## src/rtl/uart_frame_packetizer.sv

```systemverilog
// Frames one JPEG readback into SYNC0 SYNC1 LEN[31:0] payload CSUM[15:0] bytes for the debug UART Tx.
// First byte one cycle after iStart, one idle gap cycle after every iTxDone; upstream stalls hold oTxEn low.
module uart_frame_packetizer #(
  parameter logic [7:0] SYNC0 = 8'h55,
  parameter logic [7:0] SYNC1 = 8'hAA
) (
  input  logic        clk_100MHz_i,
  input  logic        rst_n_i,
  input  logic        iStart,
  input  logic [31:0] iFrmBytes,
  output logic        oBusy,
  input  logic        iByteValid,
  input  logic [7:0]  iByteData,
  output logic        oByteReady,
  output logic        oTxEn,
  output logic [7:0]  oTxData,
  input  logic        iTxDone,
  output logic        oDone,
  output logic [15:0] oChecksum
);

  localparam logic [2:0] IDLE  = 3'd0;
  localparam logic [2:0] HDR   = 3'd1;
  localparam logic [2:0] FETCH = 3'd2;
  localparam logic [2:0] SEND  = 3'd3;
  localparam logic [2:0] CSUM  = 3'd4;
  localparam logic [2:0] DONE  = 3'd5;

  logic [2:0]  state;
  logic [31:0] frmLen;
  logic [31:0] remaining;
  logic [15:0] sum;
  logic [2:0]  byteIdx;
  logic [7:0]  hdrByte;
  logic [7:0]  csumByte;

  always_comb begin
    hdrByte = SYNC0;
    case (byteIdx)
      3'd0:    hdrByte = SYNC0;
      3'd1:    hdrByte = SYNC1;
      3'd2:    hdrByte = frmLen[31:24];
      3'd3:    hdrByte = frmLen[23:16];
      3'd4:    hdrByte = frmLen[15:8];
      default: hdrByte = frmLen[7:0];
    endcase
  end

  assign csumByte = byteIdx[0] ? sum[7:0] : sum[15:8];

  // HDR and CSUM share one pattern: a cycle with oTxEn low presents the byte at byteIdx,
  // iTxDone drops oTxEn and advances byteIdx, which yields the one-cycle gap.
  always_ff @(posedge clk_100MHz_i or negedge rst_n_i) begin
    if (!rst_n_i) begin
      state      <= IDLE;
      frmLen     <= 32'd0;
      remaining  <= 32'd0;
      sum        <= 16'd0;
      byteIdx    <= 3'd0;
      oBusy      <= 1'b0;
      oByteReady <= 1'b0;
      oTxEn      <= 1'b0;
      oTxData    <= 8'h00;
      oDone      <= 1'b0;
      oChecksum  <= 16'h0000;
    end else begin
      oDone <= 1'b0;
      case (state)
        IDLE: begin
          // oDone still high means the previous packet just ended; its iStart is dropped
          if (iStart && !oDone) begin
            frmLen    <= iFrmBytes;
            remaining <= iFrmBytes;
            sum       <= 16'd0;
            byteIdx   <= 3'd0;
            oBusy     <= 1'b1;
            oTxEn     <= 1'b1;
            oTxData   <= SYNC0;
            state     <= HDR;
          end
        end
        HDR: begin
          if (!oTxEn) begin
            oTxEn   <= 1'b1;
            oTxData <= hdrByte;
          end else if (iTxDone) begin
            oTxEn <= 1'b0;
            if (byteIdx == 3'd5) begin
              byteIdx <= 3'd0;
              if (frmLen == 32'd0) begin
                state <= CSUM;
              end else begin
                state      <= FETCH;
                oByteReady <= 1'b1;
              end
            end else begin
              byteIdx <= byteIdx + 3'd1;
            end
          end
        end
        FETCH: begin
          if (iByteValid) begin
            oByteReady <= 1'b0;
            oTxEn      <= 1'b1;
            oTxData    <= iByteData;
            sum        <= sum + {8'h00, iByteData};
            if (remaining != 32'd0) begin
              remaining <= remaining - 32'd1;
            end
            state <= SEND;
          end
        end
        SEND: begin
          if (iTxDone) begin
            oTxEn <= 1'b0;
            if (remaining == 32'd0) begin
              state <= CSUM;
            end else begin
              state      <= FETCH;
              oByteReady <= 1'b1;
            end
          end
        end
        CSUM: begin
          if (!oTxEn) begin
            oTxEn   <= 1'b1;
            oTxData <= csumByte;
          end else if (iTxDone) begin
            oTxEn <= 1'b0;
            if (byteIdx[0]) begin
              byteIdx <= 3'd0;
              state   <= DONE;
            end else begin
              byteIdx <= byteIdx + 3'd1;
            end
          end
        end
        DONE: begin
          oDone     <= 1'b1;
          oBusy     <= 1'b0;
          oChecksum <= sum;
          state     <= IDLE;
        end
        default: state <= IDLE;
      endcase
    end
  end

endmodule

```

## config.mk

```make
export PLATFORM = asap7
export DESIGN_NAME = uart_frame_packetizer
export DESIGN_NICKNAME = d
export VERILOG_FILES = /design/src/rtl/uart_frame_packetizer.sv
export SDC_FILE = /design/constraint.sdc
export NUM_CORES = 1
export LEC_CHECK = 0
export ABC_AREA = 1
export BUFFER_PORTS_ARGS = -buffer_cell BUFx2_ASAP7_75t_R
export CORE_MARGIN = 2
export CORE_UTILIZATION = 60
export CORNER = TC
export DETAILED_ROUTE_END_ITERATION = 16
export GPL_ROUTABILITY_DRIVEN = 0
export PLACE_DENSITY = 0.93
export SYNTH_ARGS = -nofsm -noshare
export SYNTH_HDL_FRONTEND = slang
export SYNTH_SLANG_ARGS = --single-unit
```

## constraint.sdc

```tcl
# times in ps, capacitances in fF
create_clock -name clk_100MHz_i -period 385 [get_ports clk_100MHz_i]
set_input_delay 77 -clock clk_100MHz_i [delete_from_list [all_inputs] [get_ports clk_100MHz_i]]
set_output_delay 77 -clock clk_100MHz_i [all_outputs]
set_load 2 [all_outputs]
```

* Word level (Yosys, flattened, before mapping)
Index checks and enable logic that the tools add are counted.
W data, S select, Z words.
** Word-level totals
- Flip-flop bits (word level) :: 114
- Output and inout bits :: 28
- Logic and storage cells :: 111
** Operators by class
- Add/sub/neg operators :: 3
- Equality and inequality tests :: 24
- Mux-type cells :: 50
- Reduce and logical (&&, ||, !) cells :: 23
** Operator list (number)
- $mux W32 :: 3
- $logic_not A32 Y1 :: 2
- $pmux W32 S2 :: 1
- $mux W3 :: 18
- $mux W8 :: 5
- $pmux W8 S5 :: 1
- $mux W16 :: 2
- $pmux W16 S2 :: 1
- $pmux W8 S4 :: 1
- $reduce_bool A32 Y1 :: 1
- $sub A32 B1 Y32 const B :: 1
- $ne A2 B2 Y1 const B :: 14
- $add A16 B8 Y16 :: 1
- $pmux W3 S5 :: 1
- $mux W1 :: 13
- $eq A3 B2 Y1 const B :: 4
- $eq A3 B3 Y1 const B :: 4
- $pmux W3 S3 :: 1
- $reduce_and A9 Y1 :: 1
- $reduce_and A4 Y1 :: 2
- $reduce_and A8 Y1 :: 1
- $reduce_bool A4 Y1 :: 2
- $eq A3 B1 Y1 const B :: 2
- $logic_not A3 Y1 :: 2
- other kinds (13) :: 16

* Depth between registers and ports, before layout
Gate-level depths: netlist of run 1.
- Word-level depth :: 6
- Gate-level depth with buffers :: 11
- Mapped depth without buffers :: 10

* Least setup slack after synthesis of run 1
Ideal clock, no wire load.
- Kind :: register to register
- Start point :: reg remaining[0]
- End point :: reg remaining[9]
- Arrival :: 280.1 ps
- Data required time :: 356.8 ps
- Setup slack :: 76.7 ps
- Stages on the path, launching flop included :: 11
- Path buffers :: 1
- Clock period less this slack :: 308.3 ps
- Cells stage by stage :: DFFASRHQNx1 -> NAND2x2 -> NOR2x2 -> NAND2x2 -> NOR3x2 -> NAND2x2 -> NOR2x2 -> AOI21x1 -> BUFx6f -> NAND2x1 -> OAI21x1
** On the way
- Cells in the longest elaborated chain, start to end :: 4
- Elaborated cells on any way between the ends :: 7
- Those cells by class :: 1 x add/sub; 1 x eq/ne; 3 x mux; 2 x reduce/logical
** RTL lines
- from (decl) :: RTL line 31 : logic [31:0] remaining;
- from (signal assigned) :: RTL line 73 : remaining <= iFrmBytes;
- from (signal assigned) :: RTL line 108 : remaining <= remaining - 32'd1;
- $sub A32 B1 Y32 :: RTL line 108
- $mux W32 :: RTL line 107 : if (remaining != 32'd0) begin
- $mux W32 :: RTL line 102 : if (iByteValid) begin
- $pmux W32 S2 :: RTL line 68 : case (state)
Parallel ways exist; a longest one is shown, timed or not. The select of a mux whose other input is x is not followed.
A chain may end at the register's enable or synchronous reset.

* Final worst setup path of run 1
- Start point :: reg state[0]
- End point :: reg frmLen[8]
** On the way
- Cells in the longest elaborated chain, start to end :: 2
** RTL lines
- from (decl) :: RTL line 29 : logic [2:0] state;
- from (signal assigned) :: RTL line 55 : state <= IDLE;
- from (signal assigned) :: RTL line 79 : state <= HDR;
- from (signal assigned) :: RTL line 91 : state <= CSUM;
- $logic_not A3 Y1 :: RTL line 68
- $reduce_and A2 Y1 (no line)
- to (signal assigned) :: RTL line 72 : frmLen <= iFrmBytes;
- to (decl) :: RTL line 30 : logic [31:0] frmLen;
Every way passes these cells.

==> results of run 1 <==
-- power by group through the flow --
stage,clock network (mW),registers [mW],logic (mW)
final,0.392,0.652,1.22
after CTS,0.394,0.650,1.21
after global routing,0.407,0.659,1.27
after detailed placement,0,0.655,1.20
after floorplan,0,0.630,1.10
after global placement,0,0.652,1.18
-- flip-flops by register name, summed over array words and instances, names as in the netlist --
name        flops
oChecksum      16
oDone           1
frmLen         32
sum            16
oByteReady      1
state           3
oTxData         8
oBusy           1
byteIdx         3
oTxEn           1
remaining      32
-- cell families after synthesis --
group / Yosys count
and+or+nand+nor: 318
AOI/OAI and AO/OA: 247
buffers and inverters: 179
DFF: 114
xor gates and xnor gates: 26
adders and majority gates: 1
other: 1
-- path summary, 6_finish.rpt --
path / endpoint / slack (ps) / depth (start not counted)
hold reg to reg: oBusy / 58 / 1
setup / recovery: frmLen[8] / 18 / 8
max in group asynchronous: remaining[24] / 262 / 2
min in group clk_100MHz_i: frmLen[5] / 14 / 2
setup reg to reg: frmLen[8] / 18 / 8
hold / removal: oChecksum[11] / 5 / 1
-- through the flow --
| stage | utilization | instances | worst slack, ps |
|---|---|---|---|
| finish | 0.708 | 1183 | 18.1 |
| global route | 0.708 | 1183 | 5.72 |
| CTS | 0.708 | 1182 | 11.4 |
| detailed placement | 0.681 | 1151 | 18.0 |
| global placement | 0.681 | 1151 | 27.6 |
| floorplan | - | 999 | 76.7 |
-- worst max-delay path: cells and delay by family, from the launching register on --
family	cells	cell delay, ps
DFF	1	84
AOI/OAI and AO/OA	3	78
and+or+nand+nor	3	86
buffers and inverters	2	96
-- per-layer routing --
metal,global-route usage,share of wire
M2,0.199,0.30
M3,0.210,0.53
M4,0.0255,0.13
M5,0.0248,0.030
M6,0,0
M7,0,0
-- cells in the mapped netlist (4+ instances only) --
library cell  instances  area, µm²
OA21x2               28       2.86
NAND2x2              10       1.46
OR3x1                 4      0.350
DFFASRHQNx1         114       43.2
AO21x1               88       7.70
AOI22x1               9       1.31
AND3x1               33       2.89
XOR2x2               20       3.21
XNOR2x2               6      0.962
AO32x1                6      0.700
AND2x2               22       1.92
AO22x1                6      0.787
BUFx3                10      0.875
BUFx6f               10       1.46
OAI22x1               5      0.729
NAND3x1               6      0.962
AO221x1              10       1.46
BUFx2                18       1.31
NOR3x1                6      0.962
NOR2x1              111       9.71
OAI21x1              59       6.88
AND4x1               11       1.12
INVx1               134       5.86
AOI21x1              32       3.73
NOR2x2               16       2.33
NAND2x1              97       8.49
-- cell type report --
type | count | area, µm² | area share
multi-input combinational | 592 | 61.7 | 0.469
sequential | 114 | 43.2 | 0.328
timing repair buffer | 92 | 7.48 | 0.0568
inverter | 140 | 6.36 | 0.0483
tie | 114 | 4.99 | 0.0379
clock buffer | 24 | 4.45 | 0.0338
tap | 100 | 2.92 | 0.0221
clock inverter | 7 | 0.569 | 0.00432
==> impl_metrics.ini, run 1 <==
[status]
status = completed

[yosys]
synthFlopType = DFFASRHQNx1
synth-compound-area-share = 0.233
yosysUniqueCellTypes = 38
synthXorXnorAreaFrac = 0.0362
synth_comb_area_leader = simple AND/OR/NAND/NOR gates
synth-adder-area-share = 0.00177
async_flop_share = 1.00
synthCells = 886
ys_seq_area_frac = 0.375
ys_warn_count = 1
post_synth_and_or_nand_nor_area_fraction = 0.266
syn_avg_cell_area_um2 = 0.130
synth.ff_latch_count = 114
netlist_area_um2 = 115

[cells_and_area]
final_cell_mix = INVx1 (134), DFFASRHQNx1 (114), TIEHIx1 (114)
num_antenna_cells = 0
syn2layout_area_growth_pct = 14.4
fin_area_um2 = 132
final_common_cell = INVx1
drive_gt1_frac = 0.217
n_fill_cell = 908
layout.nets = 1117

[die]
die_area_um2 = 319
coreArea_um2 = 186
fp.dieW_um = 17.9
io_pins = 73
die_h_um = 17.9
start_util = 0.619
rows = 50

[clock_tree]
cts-root-buf = BUFx4
post_cts_resized = 0
postCtsSetupBuffers = 0
path_clk_slew_ps = 14
clock_sinks = 114
cts_buffer_depth = 2
postCtsHoldBufs = 0
cts_htree_levels = 4
cts_tree = built
clk_latency_ps = 85
cts_made_buffers = 17

[sta]
fin_setup_tns_ps = 0
tightest_slew_ps = 128
hold_slack_ps = 4.82
finalHoldViolations = 0
min_period_ps = 367
setup_violations = 0
report.final.slew_viol_count = 0
finalCritPeriodShare = 0.953
fin_worst_skew_ps = 6.61
fmax_mhz = 2730
grt_setup_unrepaired = no
slew-limit-headroom = 0.600

[detailed_routing]
wirelength_um = 2500
m4_length_um = 335
drtPass1Iterations = 4
ant_nets = 0
wl_m2_um = 755
viasPerCell = 7.02
drt_iter0_drc = 240
wire_per_inst_um = 2.11
via_count = 8309
dr_wl_m3_um = 1330
drc = 0

[pwr]
power.density_nw_per_um2 = 17200
swShare = 0.454
ir_drop_mv = 5.76
share_comb_of_total_power = 0.538
total_power_mw = 2.26
switchingPower_mw = 1.03
pwr-share-seq = 0.288
clkPwrFrac = 0.173
p_leak_nw = 89.0
intPower_mw = 1.24

[setup_path]
crit_type = reg2reg
path_max_fanout = 27
slowest_delay_ps = 84
critPathArrivalTime_ps = 443
worstPathRequired_ps = 461
slowest_stage = DFFASRHQNx1
critPathLaunch = state[0]
crit_path_end_kind = flip-flop
reg2reg_from = state[0]
crit_chain = NAND2x2 > AOI211x1 > AOI211x1 > BUFx6f > NAND2x2 > INVx2 > NOR2x1 > AO21x1
cp-start-kind = flip-flop

[global_routing]
grt_max_degree = 79
gr-total-overflow = 0
grt_pass1_wl_um = 3940
track_usage = 0.0949
grt_pass1_vias = 7870

[placement]
dp_hpwl_um = 1900
io_buffers = 72
placed_cell_area_um2 = 127

[flow_run]
drv_cap = 0

[min_path]
min_path_type = in2async
(Power assumes the default switching activity.)
==> run 2: changes to the inputs <==
--- a/config.mk
+++ b/config.mk
@@ -13,6 +13,7 @@
 export DETAILED_ROUTE_END_ITERATION = 16
 export GPL_ROUTABILITY_DRIVEN = 0
 export PLACE_DENSITY = 0.93
+export SETUP_SLACK_MARGIN = 40.0
 export SYNTH_ARGS = -nofsm -noshare
 export SYNTH_HDL_FRONTEND = slang
 export SYNTH_SLANG_ARGS = --single-unit
==> impl_metrics.ini, run 2 (synthesis gave the netlist of run 1 again) <==
[setup_path]
slowest_stage = DFFASRHQNx1
crit_type = reg2reg
worstPathRequired_ps = 450
cp-start-kind = flip-flop
reg2reg_from = state[1]
cp_common_cell = AOI211x1
crit_chain = NAND2x2 > AOI211x1 > AOI211x1 > BUFx8 > OAI21x1 > BUFx6f > NAND2x1 > OA21x2
critPathArrivalTime_ps = 405
critPathLaunch = state[1]
crit_path_end_kind = flip-flop
critPathBufInv = 2
cpLargestDelayFamily = compound AO/OA/AOI/OAI gates
path_max_fanout = 27
slowest_delay_ps = 80

[clock_tree]
clock_sinks = 114
cts_tree = built
cts_made_buffers = 17
cts-root-buf = BUFx4
postCtsHoldBufs = 0
cts_htree_levels = 4
cts_buffer_depth = 2
clk_latency_ps = 87
path_clk_slew_ps = 14

[sta]
finalWorstSetupSlack_ps = 45.4
report.final.slew_viol_count = 0
setup_violations = 0
grt_setup_unrepaired = yes
fin_worst_skew_ps = 6.65
fin_setup_tns_ps = 0
slew-limit-headroom = 0.579
min_period_ps = 340
finalCritPeriodShare = 0.882
fmax_mhz = 2950
hold_slack_ps = 0.654
finalHoldViolations = 0
tightest_slew_ps = 135

[detailed_routing]
wl_m2_um = 772
wirelength_um = 2530
drt_iter0_drc = 250
drc = 0
dr_wl_m3_um = 1340
m4_length_um = 338
via_count = 8494
wire_per_inst_um = 2.12
drtPass1Iterations = 4
viasPerCell = 7.13
ant_nets = 0

[min_path]
min_path_type = in2async

[placement]
placed_cell_area_um2 = 127
post-place-ws_ps = 18.0
dp_hpwl_um = 1900
dpl.cell_count = 1151
io_buffers = 72

[flow_run]
drv_cap = 0

[pwr]
ir_drop_mv = 5.85
power.density_nw_per_um2 = 17300
p_leak_nw = 90.7

[cells_and_area]
num_antenna_cells = 0
fin_area_um2 = 133
syn2layout_area_growth_pct = 15.4
final_common_cell = INVx1
finalNonFillerCells = 1192
reg_top3 = frmLen x32, remaining x32
layout.nets = 1126
final_cell_mix = INVx1 (134), DFFASRHQNx1 (114), TIEHIx1 (114)
drive_gt1_frac = 0.225

[global_routing]
grt_max_degree = 79
grt_pass1_vias = 7878
gr-total-overflow = 0
grt_pass1_wl_um = 3940
track_usage = 0.0950

[die]
io_pins = 73
fp.dieW_um = 17.9
die_area_um2 = 319
start_util = 0.619
rows = 50
coreArea_um2 = 186
die_h_um = 17.9

[status]
status = completed
[run 2: timing repair]
item	CTS	global route
endpoints found under the setup margin	43	59
pin swaps	0	1
resized for setup	1	11
setup buffers	2	8
[run 2: power breakdown]
part,internal (mW),switching (mW)
sequential,0.508,0.142
combinational,0.512,0.744
clock,0.242,0.151
[run 2: cell type report]
type | instances | area (µm²)
tap | 100 | 2.92
multi-input combinational | 592 | 61.8
sequential | 114 | 43.2
inverter | 140 | 6.42
fill | 890 | 53.0
clock buffer | 24 | 4.45
tie | 114 | 4.99
clock inverter | 7 | 0.569
timing repair buffer | 101 | 8.53
[run 2: final timing paths]
path | to | slack, ps | depth (start not counted)
max in group asynchronous | remaining[31] | 267 | 2
min in group clk_100MHz_i | frmLen[4] | 13 | 2
min | oChecksum[11] | 0.7 | 1
min reg2reg | oBusy | 58 | 1
max reg2reg | remaining[0] | 45 | 8
max | remaining[0] | 45 | 8
[run 2: worst reg2reg max path, delay by kind of cell, from the launching register on]
kind | cells | stage delay [ps]
compound gates | 4 | 111
flops | 1 | 80
simple gates | 2 | 52
buf+inv | 2 | 77
[run 2: stage by stage]
stage / utilization / power (mW)
after floorplan: - / 1.73
after global placement: 0.681 / 1.83
after detailed placement: 0.681 / 1.86
after CTS: 0.709 / 2.26
after global routing: 0.715 / 2.37
final: 0.715 / 2.30
[run 2: metal layers]
layer | up-vias | share of wire | global-route usage
M1 | 3134 | - | -
M2 | 4542 | 0.31 | 0.200
M3 | 727 | 0.53 | 0.210
M4 | 89 | 0.13 | 0.0255
M5 | 2 | 0.031 | 0.0248
M6 | 0 | 0 | 0
M7 | - | 0 | 0
==> run 3: changes to the inputs <==
--- a/config.mk
+++ b/config.mk
@@ -6,13 +6,13 @@
 export NUM_CORES = 1
 export LEC_CHECK = 0
 export ABC_AREA = 1
-export BUFFER_PORTS_ARGS = -buffer_cell BUFx2_ASAP7_75t_R
 export CORE_MARGIN = 2
-export CORE_UTILIZATION = 60
+export CORE_UTILIZATION = 50
 export CORNER = TC
 export DETAILED_ROUTE_END_ITERATION = 16
+export DONT_BUFFER_PORTS = 1
 export GPL_ROUTABILITY_DRIVEN = 0
-export PLACE_DENSITY = 0.93
+export PLACE_DENSITY = 0.79
 export SETUP_SLACK_MARGIN = 40.0
 export SYNTH_ARGS = -nofsm -noshare
 export SYNTH_HDL_FRONTEND = slang
==> impl_metrics.ini, run 3 (synthesis gave the netlist of run 1 again) <==
[detailed_routing]
viasPerCell = 6.95
wirelength_um = 2410
drtPass1Iterations = 4
drt_iter0_drc = 265
ant_nets = 0
m4_length_um = 293
via_count = 7939
wl_m2_um = 810
drc = 0
wire_per_inst_um = 2.11
dr_wl_m3_um = 1200

[sta]
tightest_slew_ps = 283
finalWorstSetupSlack_ps = 49.2
grt_setup_unrepaired = yes
fmax_mhz = 2980
fin_setup_tns_ps = 0
min_period_ps = 336
setup_violations = 0
hold_slack_ps = 0.901
slew-limit-headroom = 0.115
finalHoldViolations = 0
fin_worst_skew_ps = 5.63
finalCritPeriodShare = 0.872
report.final.slew_viol_count = 0

[clock_tree]
cts_tree = built
clock_sinks = 114
cts_made_buffers = 17
cts-root-buf = BUFx4
cts_buffer_depth = 2
clk_latency_ps = 85
path_clk_slew_ps = 14
cts_htree_levels = 4

[cells_and_area]
n_fill_cell = 1185
fin_util = 0.576
final_cell_mix = INVx1 (134), DFFASRHQNx1 (114), TIEHIx1 (114)
finalNonFillerCells = 1142
syn2layout_area_growth_pct = 12.0
num_antenna_cells = 0
drive_gt1_frac = 0.179
layout.nets = 1065
final_common_cell = INVx1
reg_top3 = frmLen x32, remaining x32

[pwr]
share_comb_of_total_power = 0.527
p_leak_nw = 86.0
power.density_nw_per_um2 = 17600
ir_drop_mv = 6.26
switchingPower_mw = 1.01
pwr-share-seq = 0.287
clkPwrFrac = 0.186
swShare = 0.445
intPower_mw = 1.26

[setup_path]
reg2reg_from = state[1]
crit_path_end_kind = flip-flop
path_max_fanout = 34
crit_type = reg2reg
critPathLaunch = state[1]
critPathArrivalTime_ps = 401
cp-start-kind = flip-flop
worstPathRequired_ps = 450

[die]
fp.dieW_um = 19.2
io_pins = 73
die_area_um2 = 368
die_h_um = 19.2
start_util = 0.514
coreArea_um2 = 224
rows = 55

[status]
status = completed

[placement]
post-place-ws_ps = 33.1
dp_hpwl_um = 1790
io_buffers = 0
dpl.cell_count = 1086

[global_routing]
grt_max_degree = 115
grt_pass1_wl_um = 3710
gr-total-overflow = 0
track_usage = 0.0792
grt_pass1_vias = 7168

[flow_run]
drv_cap = 0

[min_path]
min_path_type = in2async
run 3: per-stage QoR:
stage	instance area, µm²	total power, mW
floorplan	120	1.73
global placement	121	1.80
detailed placement	121	1.81
CTS	128	2.25
global route	129	2.34
finish	129	2.26
run 3: final timing paths:
path / end / slack [ps] / cells past startpoint
setup reg to reg: remaining[7] / 49 / 8
hold reg to reg: oByteReady / 58 / 1
setup / recovery: remaining[7] / 49 / 8
hold / removal: oChecksum[14] / 0.9 / 1
max in group asynchronous: frmLen[25] / 292 / 1
min in group clk_100MHz_i: sum[1] / 7 / 2
run 3: cell type report:
type	count	area (µm²)	area share
Tie cell	114	4.99	0.0387
Clock inverter	5	0.423	0.00328
Timing Repair Buffer	40	3.89	0.0302
Tap cell	110	3.21	0.0249
Multi-Input combinational cell	592	61.7	0.479
Inverter	140	6.37	0.0494
Sequential cell	114	43.2	0.335
Clock buffer	27	5.03	0.0390
run 3: critical path: stages (launching register included):
cell and delay [ps]:
DFFASRHQNx1 70, BUFx3 34, INVx3 18, AND3x1 40
BUFx6f 43, AOI21x1 19, BUFx3 36, NAND2x1 20
AND2x2 21
run 3: what timing repair did:
action | CTS | global route
hold buffers | 12 | 0
hold endpoints to repair | 125 | 0
setup endpoints to repair | 12 | 32
setup buffers | 1 | 11
run 3: power groups by stage:
stage | clock (mW) | sequential [mW] | combinational, mW
floorplan | 0 | 0.630 | 1.10
global placement | 0 | 0.658 | 1.14
detailed placement | 0 | 0.659 | 1.15
CTS | 0.423 | 0.652 | 1.17
global route | 0.434 | 0.657 | 1.25
finish | 0.421 | 0.649 | 1.19
run 3: metal layers:
metal  up-vias  part of all wire  track usage
M3         500              0.50        0.162
M2        4360              0.34        0.171
M4          66              0.12       0.0272
M6           0                 0            0
M5           0             0.044       0.0266
M7           -                 0            0
M1        3013                 -            -
